<file path="src/rtl/instr_fetch_unit_if.sv">
// Instruction-memory read port shared by the fetch unit (master) and the memory (slave).
interface instr_fetch_unit_if;
  logic        oMemReq;
  logic [31:0] oMemAddr;
  logic        iMemAck;
  logic [31:0] iMemData;

  modport master (output oMemReq, output oMemAddr, input iMemAck, input iMemData);
  modport slave  (input oMemReq, input oMemAddr, output iMemAck, output iMemData);
endinterface

</file>
<file path="src/rtl/instr_fetch_unit.sv">
// Multicycle instruction fetch: requests one word at PC, latches it into IR and
// tracks PC updates, deferring any PC write that arrives while a fetch is in flight.
//   state  | meaning
//   S_IDLE | no fetch in flight, PC writes applied directly
//   S_REQ  | read request outstanding, PC writes deferred, timeout counting
//   S_ERR  | misaligned PC or timeout, oFetchErr held until next iFetch
module instr_fetch_unit #(
  parameter logic [31:0] RESET_PC = 32'h0000_0000,
  parameter logic [7:0]  TIMEOUT  = 8'd255
) (
  input  logic               iClk,
  input  logic               iRstn,
  input  logic               iFetch,
  input  logic               iWritePC,
  input  logic               iWritePCCond,
  input  logic               iZero,
  input  logic [1:0]         iOrigPC,
  input  logic [31:0]        iALUResult,
  input  logic [31:0]        iALUOut,
  instr_fetch_unit_if.master mem,
  output logic [31:0]        oInst,
  output logic               oInstValid,
  output logic [31:0]        oPC,
  output logic [31:0]        oPCOld,
  output logic               oFetchErr
);

  typedef enum logic [1:0] {S_IDLE, S_REQ, S_ERR} state_t;

  state_t      state_q, state_d;
  logic [31:0] pc_q, pc_d;
  logic [31:0] pc_old_q, pc_old_d;
  logic [31:0] ir_q, ir_d;
  logic [31:0] addr_q, addr_d;
  logic [31:0] pend_pc_q, pend_pc_d;
  logic        pend_q, pend_d;
  logic        req_q, req_d;
  logic        valid_q, valid_d;
  logic        err_q, err_d;
  logic [7:0]  cnt_q, cnt_d;

  logic        pc_wr;
  logic        redirect;
  logic        timeout_hit;
  logic [31:0] pc_inc;
  logic [31:0] pc_sel;
  logic [31:0] pc_redirect;

  always_comb begin
    pc_wr  = iWritePC | (iWritePCCond & iZero);
    pc_inc = pc_q + 32'd4;
    case (iOrigPC)
      2'b00:   pc_sel = iALUResult;
      2'b01:   pc_sel = iALUOut;
      2'b10:   pc_sel = pc_inc;
      default: pc_sel = pc_q;
    endcase
    // A write on the completing edge overrides an older pending one.
    redirect    = pc_wr | pend_q;
    pc_redirect = pc_wr ? pc_sel : pend_pc_q;
    timeout_hit = ({1'b0, cnt_q} + 9'd1) >= {1'b0, TIMEOUT};

    state_d   = state_q;
    pc_d      = pc_q;
    pc_old_d  = pc_old_q;
    ir_d      = ir_q;
    addr_d    = addr_q;
    pend_pc_d = pend_pc_q;
    pend_d    = pend_q;
    req_d     = req_q;
    valid_d   = valid_q;
    err_d     = err_q;
    cnt_d     = cnt_q;

    case (state_q)
      S_REQ: begin
        if (mem.iMemAck) begin
          state_d  = S_IDLE;
          ir_d     = mem.iMemData;
          pc_old_d = pc_q;
          valid_d  = 1'b1;
          req_d    = 1'b0;
          pc_d     = redirect ? pc_redirect : pc_inc;
          pend_d   = 1'b0;
        end else if (timeout_hit) begin
          state_d = S_ERR;
          err_d   = 1'b1;
          req_d   = 1'b0;
          pend_d  = 1'b0;
          if (redirect) pc_d = pc_redirect;
        end else begin
          cnt_d = cnt_q + 8'd1;
          if (pc_wr) begin
            pend_d    = 1'b1;
            pend_pc_d = pc_sel;
          end
        end
      end
      default: begin
        if (pc_wr) pc_d = pc_sel;
        if (iFetch) begin
          valid_d = 1'b0;
          if (pc_q[1:0] == 2'b00) begin
            state_d = S_REQ;
            req_d   = 1'b1;
            addr_d  = pc_q;
            err_d   = 1'b0;
            cnt_d   = 8'd0;
          end else begin
            state_d = S_ERR;
            err_d   = 1'b1;
          end
        end
      end
    endcase
  end

  always_ff @(posedge iClk) begin
    if (!iRstn) begin
      state_q   <= S_IDLE;
      pc_q      <= RESET_PC;
      pc_old_q  <= 32'd0;
      ir_q      <= 32'd0;
      addr_q    <= RESET_PC;
      pend_pc_q <= 32'd0;
      pend_q    <= 1'b0;
      req_q     <= 1'b0;
      valid_q   <= 1'b0;
      err_q     <= 1'b0;
      cnt_q     <= 8'd0;
    end else begin
      state_q   <= state_d;
      pc_q      <= pc_d;
      pc_old_q  <= pc_old_d;
      ir_q      <= ir_d;
      addr_q    <= addr_d;
      pend_pc_q <= pend_pc_d;
      pend_q    <= pend_d;
      req_q     <= req_d;
      valid_q   <= valid_d;
      err_q     <= err_d;
      cnt_q     <= cnt_d;
    end
  end

  assign mem.oMemReq  = req_q;
  assign mem.oMemAddr = addr_q;
  assign oInst        = ir_q;
  assign oInstValid   = valid_q;
  assign oPC          = pc_q;
  assign oPCOld       = pc_old_q;
  assign oFetchErr    = err_q;

endmodule

</file>
<file path="src/flat_wrapper.sv">
// flat-port wrapper written by rule: the top's interface ports become plain ports
module instr_fetch_unit_flat 
#(
  parameter logic [31:0] RESET_PC = 32'h0000_0000,
  parameter logic [7:0]  TIMEOUT  = 8'd255
)
  (iClk, iRstn, iFetch, iWritePC, iWritePCCond, iZero, iOrigPC, iALUResult, iALUOut, oInst, oInstValid, oPC, oPCOld, oFetchErr, mem_oMemReq, mem_oMemAddr, mem_iMemAck, mem_iMemData);
  instr_fetch_unit_if mem_i ();
  input  logic iClk;
  input  logic iRstn;
  input  logic iFetch;
  input  logic iWritePC;
  input  logic iWritePCCond;
  input  logic iZero;
  input  logic [1:0] iOrigPC;
  input  logic [31:0] iALUResult;
  input  logic [31:0] iALUOut;
  output logic [31:0] oInst;
  output logic oInstValid;
  output logic [31:0] oPC;
  output logic [31:0] oPCOld;
  output logic oFetchErr;
  output wire logic [$bits(mem_i.oMemReq)-1:0] mem_oMemReq;
  output wire logic [$bits(mem_i.oMemAddr)-1:0] mem_oMemAddr;
  input wire logic [$bits(mem_i.iMemAck)-1:0] mem_iMemAck;
  input wire logic [$bits(mem_i.iMemData)-1:0] mem_iMemData;
  assign mem_oMemReq = mem_i.oMemReq;
  assign mem_oMemAddr = mem_i.oMemAddr;
  assign mem_i.iMemAck = mem_iMemAck;
  assign mem_i.iMemData = mem_iMemData;
  instr_fetch_unit #(.RESET_PC(RESET_PC), .TIMEOUT(TIMEOUT)) u_core (.iClk(iClk), .iRstn(iRstn), .iFetch(iFetch), .iWritePC(iWritePC), .iWritePCCond(iWritePCCond), .iZero(iZero), .iOrigPC(iOrigPC), .iALUResult(iALUResult), .iALUOut(iALUOut), .mem(mem_i), .oInst(oInst), .oInstValid(oInstValid), .oPC(oPC), .oPCOld(oPCOld), .oFetchErr(oFetchErr));
endmodule
</file>
<file path="config.mk">
export PLATFORM = asap7
export DESIGN_NAME = instr_fetch_unit_flat
export DESIGN_NICKNAME = d
export VERILOG_FILES = /design/src/rtl/instr_fetch_unit_if.sv /design/src/rtl/instr_fetch_unit.sv /design/src/flat_wrapper.sv
export SDC_FILE = /design/constraint.sdc
export NUM_CORES = 1
export LEC_CHECK = 0
export ABC_AREA = 1
export BUFFER_PORTS_ARGS = -buffer_cell BUFx2_ASAP7_75t_R
export CAP_MARGIN = 20
export CORE_UTILIZATION = 52
export CORNER = TC
export CTS_BUF_LIST = BUFx8_ASAP7_75t_R
export DETAILED_ROUTE_END_ITERATION = 7
export MAX_ROUTING_LAYER = M5
export PLACE_DENSITY = 0.8
export SYNTH_ARGS = -nofsm -noshare
export SYNTH_HDL_FRONTEND = slang
export SYNTH_SLANG_ARGS = --single-unit
</file>
<file path="constraint.sdc">
# times in ps, capacitances in fF
create_clock -name iClk -period 290 [get_ports iClk]
set_clock_uncertainty 20 [all_clocks]
set_input_delay 14.5 -clock iClk [delete_from_list [all_inputs] [get_ports iClk]]
set_output_delay 14.5 -clock iClk [all_outputs]
set_load 1 [all_outputs]
</file>
Word level (Yosys, flattened, before mapping)
Index checks and enable logic that the tools add are counted.

Flip-flop bits (word level): 174. Bits of input ports: 105. Output and inout port bits: 131. Logic and storage cells: 80.

Add/subtract/negate cells: 3. $lt $le $gt $ge: 1. Equal/unequal tests: 9. Mux-type cells: 34. Bitwise logic cells: 6. Reductions and logical operators: 16.

Operators with widths (number): $mux 32 (7); $pmux 32 s3 (1); $mux 8 (5); $add 32x3->32 const B (1); $mux 1 (16); $reduce_and 3->1 (5); $mux 2 (5); $add 8x1->9 const B (1); $ge 9x8->1 const B (1); $add 8x1->8 const B (1); $reduce_and 2->1 (4); $ne 2x2->1 const B (3); $ne 3x2->1 const B (2); $reduce_bool 2->1 (3); $eq 2x1->1 const B (2); $logic_not 2->1 (2); $reduce_and 4->1 (1); $not 1->1 (3); $reduce_bool 3->1 (1); $eq 2x2->1 const B (1); $ne 2x1->1 const B (1); $or 1x1->1 (2); $and 1x1->1 (1).

Longest topological paths before layout
Gate-level depths: netlist of run 1.

Depth in word-level cells: 7. Gate-level depth with buffers: 13. Mapped depth without buffers: 12.

Least setup slack after synthesis of run 1
No wires, ideal clock.

Path kind: flip-flop to flip-flop. Start point: register u_core.pc_q[2] (netlist: u_core.oPC[2]). End point: register u_core.pend_pc_q[24]. Library setup time: 20.6 ps. Arrival: 296.5 ps. Data required time: 249.4 ps. Path slack: -47.1 ps. Cell stages (with the launch flop): 11. Path buffers: 0. Period minus slack after synthesis: 337.1 ps. Path through: DFFHQNx1 NOR2x2 NAND2x2 NOR2x1 NAND3x2 NOR2x1 XOR2x2 NAND2x1 AOI21x1 NOR2x1 AOI21x1.

Longest elaborated chain between the ends: 3.

RTL lines: from (decl) (line instr_fetch_unit.sv:31) `logic [31:0] pc_q, pc_d;`; from (signal assigned) (line instr_fetch_unit.sv:133) `pc_q <= pc_d;`; $add 32x3->32 (line instr_fetch_unit.sv:51) `pc_inc = pc_q + 32'd4;`; $pmux 32 s3 (line instr_fetch_unit.sv:52) `case (iOrigPC)`; $mux 32 (line instr_fetch_unit.sv:93) `if (pc_wr) begin`; to (signal assigned) (line instr_fetch_unit.sv:137) `pend_pc_q <= pend_pc_d;`; to (decl) (line instr_fetch_unit.sv:35) `logic [31:0] pend_pc_q, pend_pc_d;`.

No other way between the ends. A chain may end at the register's enable or synchronous reset.

Worst setup path after layout of run 1
Start point: register u_core.cnt_q[0]. End point: register u_core.pend_pc_q[9].

Longest elaborated chain between the ends: 4.

RTL lines: from (decl) (line instr_fetch_unit.sv:40) `logic [7:0] cnt_q, cnt_d;`; from (signal assigned) (line instr_fetch_unit.sv:142) `cnt_q <= cnt_d;`; $add 8x1->9 (line instr_fetch_unit.sv:61) `timeout_hit = ({1'b0, cnt_q} + 9'd1) >= {1'b0, TIMEOUT};`; $ge 9x8->1 (line instr_fetch_unit.sv:61); $not 1->1 (no line); $reduce_and 3->1 (no line).

No other way between the ends.

==> results.toml, run 1 <==
[yosys]
synthCells = 1252
synth_nets = 1357
ys_seq_elements = 174
synth_compound_area_share_pct = 37.61
yosysUniqueCellTypes = 35
ys_async_sr_fraction_pct = 0
yosys_warnings = 1
ys.flop_type = "DFFHQNx1"
synth_comb_area_leader = "compound AO/OA/AOI/OAI gates"
synth_xor_area_share_pct = 1.933
netlist_area_um2 = 150.9
synthAdderAreaFrac_pct = 0
synth-simple-area-share_pct = 16.63
synth.avg_cell_area_um2 = 0.1205
seq_area_frac_synth_pct = 33.63

[sta]
finalCritPeriodShare_pct = 115.7
period_minus_slack_ps = 335.5
worstMarginPinSlew_ps = 246.9
rsz0062_at_grt = "true"
max_clock_freq_mhz = 2981
hold_slack_ps = 1.494
finalSetupViolCount = 82
finalHoldViolations = 0
final-max-slew-violation-count = 0
maxSlewHeadroom_pct = 22.84
setup_ws_ps = -45.49

[die]
die_area_um2 = 362.2
die_h_um = 19.03
num_rows = 62
start_util_pct = 53.15
core_um2 = 283.8
pin_count = 236
dieWidth_um = 19.03

[clock_network]
cts.sinks = 174
cts_tree = "built"
cts-buffers-inserted = 17
cts_root_buf = "BUFx8"
htree_levels = 4
clockBufferDepth = 2
cts.reportedPaths.clkPinSlew_ps = 23
clkLatencyLatePin_ps = 68

[worst_setup_path]
arrival_ps = 368
crit_fanout = 5
ff2ff_setup_slack_ps = -45
critPathRequiredTime_ps = 323
endpoint_kind = "flip-flop"
startpoint_type = "flip-flop"
critical_path_class = "flip-flop to flip-flop"

[outcome]
violations = "setup timing"
outcome = "complete, but fails checks"

[placed_design]
place_ws_ps = -41.44
dp.final_hpwl_um = 2897
gp_congestion = 0.6489
place.port_buffers = 235
placed_area_um2 = 180.5

[routing]
viasPerCell = 7.176
drcViolationCount = 0
highest_layer = "M5"
wirelength_um = 4190
drtIter0Drc = 259
firstDrtPassIters = 4
dr_wl_m4_um = 521
wl_m2_um = 1451
wl_m3_um = 2037
vias = 13770
post_drt_wl_per_cell_um = 2.183
antenna_left = 0

[final_layout]
drive_above_1_share_pct = 54.37
layout_common_cells = "BUFx2 (415), OA21x2 (248), INVx1 (178)"
n_antenna_cell = 0
final_common_cell = "BUFx2"
final_core_util_pct = 71.98
fillers = 1216
final-seq-area_um2 = 50.74
area_delta_synth_final_pct = 35.44
fin_area_um2 = 204.3
multi_input_area_um2 = 85.69
layout.nets = 1887

[grt]
grt_first_pass_wirelength_um = 6465
grt_overflow = 0
grt_max_degree = 119
grt_pass1_vias = 12593
grt_use_total_pct = 17.98

[power]
powerDensity_mw_per_mm2 = 11200
power.total_mw = 2.289
p_leak_nw = 203.9
peakVddDrop_uv = 4310

[flow_run]
max_cap_violations = 0

[min_path]
hold_class = "input pin to flip-flop"
stage by stage:
step / TNS [ps] / std cells
2_1_floorplan: -2238 / 1252
3_3_place_gp: -2131 / 1679
3_5_place_dp: -2467 / 1679
4_1_cts: -2220 / 1909
5_1_grt: -3164 / 1919
6_report: -2670 / 1919
cells in the mapped netlist, drive strengths merged (3+ instances only):
library cell  instances  area (µm²)
AND3                 26       2.274
AOI21                96       11.20
NOR2                101       9.302
BUF                  87       6.882
AO21                 81       7.086
XOR2                 18       2.916
OR2                   3      0.2624
OAI21                49       5.715
OR3                   8      0.6998
AND4                  4      0.4082
OA21                248       25.31
NAND2                66       6.124
AO22                 19       2.493
DFFHQN              174       50.74
AOI221                6       1.225
NAND3                14       2.508
AND2                 37       3.353
AOI211               12       2.100
AOI22                 9       1.312
INV                 191       8.500
sequential cells by signal, summed over array words and instances (netlist names):
name / flops
u_core.state_q: 2
u_core.mem.oMemReq: 1
u_core.oInst: 32
u_core.oPCOld: 32
u_core.pend_pc_q: 32
u_core.pend_q: 1
u_core.oInstValid: 1
u_core.mem.oMemAddr: 32
u_core.oPC: 32
u_core.oFetchErr: 1
u_core.cnt_q: 8
cells by family after synthesis:
group | count (synthesis)
AOI/OAI and AO/OA | 522
buffers and inverters | 278
xor gates and xnor gates | 18
and+or+nand+nor | 260
DFF | 174
final timing paths:
path | start | endpoint | depth (start not counted)
setup / recovery | u_core.cnt_q[0]$_SDFFE_PN0P_ | u_core.pend_pc_q[9]$_SDFFE_PN0P_ | 12
hold / removal | mem_iMemAck | u_core.pend_q$_SDFFE_PN0P_ | 5
setup reg to reg | u_core.cnt_q[0]$_SDFFE_PN0P_ | u_core.pend_pc_q[9]$_SDFFE_PN0P_ | 12
hold reg to reg | u_core.pend_pc_q[2]$_SDFFE_PN0P_ | u_core.pend_pc_q[2]$_SDFFE_PN0P_ | 1
repair_timing:
item / 4_1_cts / 5_1_grt
setup buffers: 14 / 6
endpoints found under the setup margin: 104 / 106
gates cloned: 3 / 4
endpoints found under the hold margin: 80 / 0
gates resized for setup: 26 / 21
pin swaps: 52 / 20
hold buffers: 181 / 0
report_power, final:
group / switching, mW / total, mW / internal (mW)
logic: 0.413 / 0.832 / 0.418
registers: 0.0419 / 0.872 / 0.830
clock network: 0.332 / 0.585 / 0.254
critical path, stage by stage, from the launching register on:
cell and delay [ps]:
DFFHQNx1 67, INVx4 12, NAND2x2 14, NOR2x2 15, XOR2x2 37, NOR2x1 15
NOR3x1 18, BUFx3 21, AND2x4 27, INVx8 14, BUFx12f 21, AOI21x1 12
OA21x2 26
routing by layer:
metal	global-route usage (%)	vias up
M1	-	5178
M2	31.35	7261
M3	28.23	1137
M4	3.397	194
M5	4.059	0
M6	-	0
M7	-	-
area by class of cell:
type / instances / area share (%)
Clock buffer: 18 / 1.541
Clock inverter: 14 / 1.391
Inverter: 191 / 4.253
Multi-Input combinational cell: 800 / 41.94
Sequential cell: 174 / 24.83
Tap cell: 124 / 1.770
Timing Repair Buffer: 597 / 24.23
Timing Repair inverter: 1 / 0.04281
No activity file was read; power rests on OpenSTA's default activity.
==> run 2, diff against run 1 <==
--- a/config.mk
+++ b/config.mk
@@ -8,12 +8,12 @@
 export ABC_AREA = 1
 export BUFFER_PORTS_ARGS = -buffer_cell BUFx2_ASAP7_75t_R
 export CAP_MARGIN = 20
-export CORE_UTILIZATION = 52
+export CORE_UTILIZATION = 40
 export CORNER = TC
 export CTS_BUF_LIST = BUFx8_ASAP7_75t_R
 export DETAILED_ROUTE_END_ITERATION = 7
 export MAX_ROUTING_LAYER = M5
-export PLACE_DENSITY = 0.8
+export REMOVE_ABC_BUFFERS = 1
 export SYNTH_ARGS = -nofsm -noshare
 export SYNTH_HDL_FRONTEND = slang
 export SYNTH_SLANG_ARGS = --single-unit
==> run 2 against run 1 <==
Compared with the run above:
- the flow still finishes with violations (setup timing)
- flip-flop and latch count did not move
- utilization fell by 17 points
- count of clock-buffer cells in the layout fell by 1
- setup slack improved by 3.1 ps
- via count fell by 2.6%
- sequential share of layout area barely moved
- first-iteration DRC count fell by 48%
- combinational power barely moved
- critical endpoint is now u_core.oPC[6]$_SDFFE_PN0P_
- largest cell class unchanged
==> results.toml, run 2 (synthesis results as in run 1) <==
[grt]
grt_first_pass_wirelength_um = 6672
grt_use_total_pct = 15.17
grt_pass1_vias = 12511
grt_overflow = 0
grt_max_degree = 65

[worst_setup_path]
crit_fanout = 10
critical_path_class = "flip-flop to flip-flop"
arrival_ps = 366
startpoint_type = "flip-flop"
endpoint_kind = "flip-flop"
critPathRequiredTime_ps = 324

[power]
power.total_mw = 2.213
switchingPower_uw = 736.6
swShare_pct = 33.29
pwr-share-comb_pct = 37.5
internal-power_mw = 1.476
p_clk_share_pct = 23.0
seq_power_share_pct = 39.5
powerDensity_mw_per_mm2 = 10810
peakVddDrop_uv = 3723
p_leak_nw = 205.6

[final_layout]
final_common_cell = "BUFx2"
final_cells = 1952
n_antenna_cell = 0
layout_common_cells = "BUFx2 (423), OA21x2 (248), INVx1 (181)"
fin_area_um2 = 204.7
final_core_util_pct = 55.09
area_delta_synth_final_pct = 35.71
drive_above_1_share_pct = 54.36
layout.nets = 1902

[clock_network]
cts-buffers-inserted = 17
cts_tree = "built"
cts_root_buf = "BUFx8"
clkLatencyLatePin_ps = 67
cts.reportedPaths.clkPinSlew_ps = 21
cts.sinks = 174
clockBufferDepth = 2
htree_levels = 4

[sta]
maxSlewHeadroom_pct = 46.21
finalCritPeriodShare_pct = 114.6
period_minus_slack_ps = 332.4
finalHoldViolations = 0
finalSetupViolCount = 94
hold_slack_ps = 3.915
final-max-slew-violation-count = 0
worstMarginPinSlew_ps = 172.1
tns_ps = -2668
rsz0062_at_grt = "true"
setup_ws_ps = -42.43
max_clock_freq_mhz = 3008

[placed_design]
place.port_buffers = 235
place_inst = 1709
gp_congestion = 0.6312
placed_area_um2 = 181.9
place_ws_ps = -51.23
dp.final_hpwl_um = 3131

[routing]
dr_wl_m4_um = 370
post_drt_wl_per_cell_um = 2.271
firstDrtPassIters = 4
antenna_left = 0
vias = 13406
drtIter0Drc = 135
wl_m2_um = 1790
wl_m3_um = 2107
wirelength_um = 4433
viasPerCell = 6.868
drcViolationCount = 0

[flow_run]
max_cap_violations = 0

[die]
dieWidth_um = 21.42
num_rows = 71
pin_count = 236
core_um2 = 371.6
die_h_um = 21.42
die_area_um2 = 458.8
start_util_pct = 40.59

[outcome]
violations = "setup timing"
outcome = "complete, but fails checks"

[min_path]
hold_class = "input pin to flip-flop"
==> run 2: changes by cell type in the layout (fill, tap and decap cells not counted), moves of 3 or more <==
cell and delta:
INVx3 +4, NAND2x1 +4, INVx1 +3, NAND2x2 -4, BUFx2 +8, INVx8 -3
BUFx6f +8
==> run 2: path summary, 6_finish.rpt <==
kind                                     from                          endpoint  cells after the start  slack, ps
min                            iALUResult[28]       u_core.oPC[28]$_SDFFE_PN0P_                      7          4
max              u_core.cnt_q[0]$_SDFFE_PN0P_        u_core.oPC[6]$_SDFFE_PN0P_                     11        -42
max reg2reg      u_core.cnt_q[0]$_SDFFE_PN0P_        u_core.oPC[6]$_SDFFE_PN0P_                     11        -42
min reg2reg  u_core.pend_pc_q[2]$_SDFFE_PN0P_  u_core.pend_pc_q[2]$_SDFFE_PN0P_                      1         33
==> run 2: power by group through the flow <==
stage / clock network (mW) / logic, mW / registers [mW]
final: 0.508 / 0.830 / 0.875
after global placement: 0 / 0.742 / 0.902
after global routing: 0.533 / 0.868 / 0.878
after detailed placement: 0 / 0.745 / 0.903
after floorplan: 0 / 0.467 / 0.907
after CTS: 0.514 / 0.824 / 0.875
==> run 2: layout make-up <==
| cell class | instances | area (µm²) |
|---|---|---|
| clock inverters | 15 | 1.414 |
| well taps | 142 | 4.141 |
| repair buffers | 613 | 51.47 |
| flip-flops and latches | 174 | 50.74 |
| fillers | 2037 | 166.9 |
| inverters | 191 | 8.690 |
| clock buffers | 17 | 2.974 |
| multi-input cells | 800 | 85.31 |
==> run 2: per-layer routing <==
metal	share of wire (%)	up-vias	global-route usage, %
M6	0	0	-
M4	8.3	166	2.704
M5	3.7	0	3.072
M2	40	7344	27.37
M7	0	-	-
M1	-	5207	-
M3	48	689	23.46
==> run 2: critical path: stages, from the launching register on <==
cell and delay [ps]:
DFFHQNx1 66, INVx4 13, NAND2x2 16, NOR2x2 16, XOR2x2 37, NOR2x1 15, NOR3x1 20, AOI21x1 23
INVx3 22, BUFx6f 28, AO21x1 18, OA21x2 21
==> run 2: timing repair <==
| action | in CTS | in global routing |
|---|---|---|
| gates resized for setup | 46 | 11 |
| cloned | 6 | 0 |
| hold buffers | 189 | 0 |
| pin swaps | 16 | 33 |
| endpoints found under the hold margin | 100 | 0 |
| setup buffers | 12 | 4 |
| endpoints found under the setup margin | 99 | 112 |
==> run 3, diff against run 2 <==
--- a/config.mk
+++ b/config.mk
@@ -5,7 +5,6 @@
 export SDC_FILE = /design/constraint.sdc
 export NUM_CORES = 1
 export LEC_CHECK = 0
-export ABC_AREA = 1
 export BUFFER_PORTS_ARGS = -buffer_cell BUFx2_ASAP7_75t_R
 export CAP_MARGIN = 20
 export CORE_UTILIZATION = 40
==> run 3 against run 2 <==
Compared with the run above:
- the run still ends with setup timing unresolved
- sequential power decreased by 3.0%
- synthesized cell count fell by 1.3%
- cell count is 6.8% lower
- hold slack gained 0.86 ps
- count of clock-buffer cells in the layout increased by 2
- area after synthesis down 1.6%
- critical path type unchanged
- clock power up 4%
- die area down 1.5%
==> results.toml, run 3 <==
[routing]
wirelength_um = 4471
drcViolationCount = 0
vias = 13272
wl_m3_um = 2109
wl_m2_um = 1806
antenna_left = 0
firstDrtPassIters = 4
viasPerCell = 7.296
dr_wl_m4_um = 432
drtIter0Drc = 265
post_drt_wl_per_cell_um = 2.458

[final_layout]
fillers = 1968
layout_common_cells = "BUFx2 (342), DFFHQNx1 (173), INVx1 (171)"
area_delta_synth_final_pct = 31.20
layout.nets = 1770
drive_above_1_share_pct = 57.60
final_common_cell = "BUFx2"
n_antenna_cell = 0

[grt]
grt_busiest_layer = "M2"
grt_first_pass_wirelength_um = 6736
m4_usage_pct = 2.643
use_m3_pct = 23.84
grt_use_total_pct = 15.37
grtUsagem2_pct = 28.25
grt_pass1_vias = 12284
grt_max_degree = 46
grt_overflow = 0

[worst_setup_path]
crit_chain = "OR5x1 > OR4x2 > BUFx6f > OR4x1 > OA211x2 > OA211x2 > OA21x2"
worst_path_max_delay_cell = "OR5x1"
arrival_ps = 395
endpoint_kind = "flip-flop"
ff2ff_path_depth = 7
critical_path_class = "flip-flop to flip-flop"
crit_fanout = 8
cpMostUsedCell = "OA211x2"
critPathMaxStageDelay_ps = 59
critPathRequiredTime_ps = 331
startpoint_type = "flip-flop"

[placed_design]
gp_congestion = 0.6650
place.port_buffers = 235
place_ws_ps = -60.87
dp.final_hpwl_um = 3138

[clock_network]
cts_root_buf = "BUFx8"
cts.reportedPaths.clkPinSlew_ps = 20
cts_tree = "built"
cts-buffers-inserted = 17
htree_levels = 4
clkLatencyLatePin_ps = 67
cts.sinks = 174
clockBufferDepth = 2

[die]
die_h_um = 21.26
pin_count = 236
start_util_pct = 40.27
num_rows = 71
die_area_um2 = 452.0
core_um2 = 368.5
dieWidth_um = 21.26

[sta]
setup_ws_ps = -63.67
finalHoldViolations = 0
maxSlewHeadroom_pct = 62.47
max_clock_freq_mhz = 2827
finalCritPeriodShare_pct = 122.0
tns_ps = -3460
period_minus_slack_ps = 353.7
finalSetupViolCount = 76
worstMarginPinSlew_ps = 120.1
hold_slack_ps = 4.770
final-max-slew-violation-count = 0
rsz0062_at_grt = "true"

[yosys]
yosysUniqueCellTypes = 38
synth_largest_area_cell = "DFFHQNx1"
yosys_warnings = 1
synthCells = 1236
synth_common_cells = "DFFHQNx1 (174), INVx1 (172), OA211x2 (149)"
seq_area_frac_synth_pct = 34.19
yosysMostFrequentCell = "DFFHQNx1"
ys.flop_type = "DFFHQNx1"
synth_top_area_share_pct = 34.19
netlist_area_um2 = 148.4
synth.top_cells.by_area = "DFFHQNx1 (34%), OA211x2 (12%), NAND2x1 (5.5%), BUFx2 (5.4%), INVx1 (5.1%)"
ys_seq_elements = 174
synth.avg_cell_area_um2 = 0.1201
ys_async_sr_fraction_pct = 0

[power]
peakVddDrop_uv = 3620
p_leak_nw = 198.8
power.total_mw = 2.113
powerDensity_mw_per_mm2 = 10850

[min_path]
hold_class = "input pin to flip-flop"
holdPathStages = 5

[outcome]
outcome = "complete, but fails checks"
violations = "setup timing"

[flow_run]
max_cap_violations = 0
run 3: worst max-delay path: cells and delay by family, from the launching register on:
kind / cells / cell delay, ps
simple gates: 3 / 149
buf+inv: 1 / 26
flops: 1 / 55
compound gates: 3 / 95
run 3: cells by family after synthesis:
family          share of synthesized area, %
compound gates                         30.62
xor+xnor                               2.181
buf+inv                                10.88
flops                                  34.19
simple gates                           22.14
run 3: per-layer routing:
layer | vias up | share of wire, %
M7 | - | 0
M3 | 851 | 47
M2 | 7182 | 40
M1 | 5103 | -
M6 | 0 | 0
M4 | 136 | 9.7
M5 | 0 | 2.7
run 3: timing repair:
action,in CTS,in global routing
setup endpoints to repair,77,122
gates cloned,6,1
setup buffers,16,10
pin swaps,35,24
resized for setup,51,21
hold endpoints to repair,47,0
hold buffers,108,0
run 3: power breakdown:
part	internal (mW)	switching, mW	total, mW
Sequential	0.818	0.0310	0.849
Clock	0.242	0.285	0.527
Combinational	0.393	0.343	0.736
Total	1.45	0.660	2.11
run 3: layout make-up:
class	instances	area, µm²	area share [%]
inverters	172	7.538	3.872
repair buffers	525	44.88	23.05
flip-flops and latches	174	50.75	26.07
clock buffers	19	3.324	1.707
well taps	142	4.141	2.127
multi-input cells	775	82.99	42.62
clock inverters	12	1.079	0.5541
run 3: path summary, 6_finish.rpt:
| check | from | endpoint | slack [ps] |
|---|---|---|---|
| hold / removal | mem_iMemAck | u_core.oFetchErr$_SDFFE_PN0P_ | 5 |
| hold reg to reg | u_core.mem.oMemAddr[1]$_SDFFE_PN0P_ | u_core.mem.oMemAddr[1]$_SDFFE_PN0P_ | 40 |
| setup reg to reg | u_core.oPC[2]$_SDFFE_PN0P_ | u_core.oPC[30]$_SDFFE_PN0P_ | -64 |
| setup / recovery | u_core.oPC[2]$_SDFFE_PN0P_ | u_core.oPC[30]$_SDFFE_PN0P_ | -64 |
run 3: per-stage QoR:
stage                     instance area, µm²  std cells  utilization, %
after floorplan                        139.8       1121               -
after global placement                 176.4       1648           47.87
after detailed placement               176.4       1648           47.87
after CTS                              193.0       1809           52.37
after global routing                   194.7       1819           52.83
final                                  194.7       1819           52.83
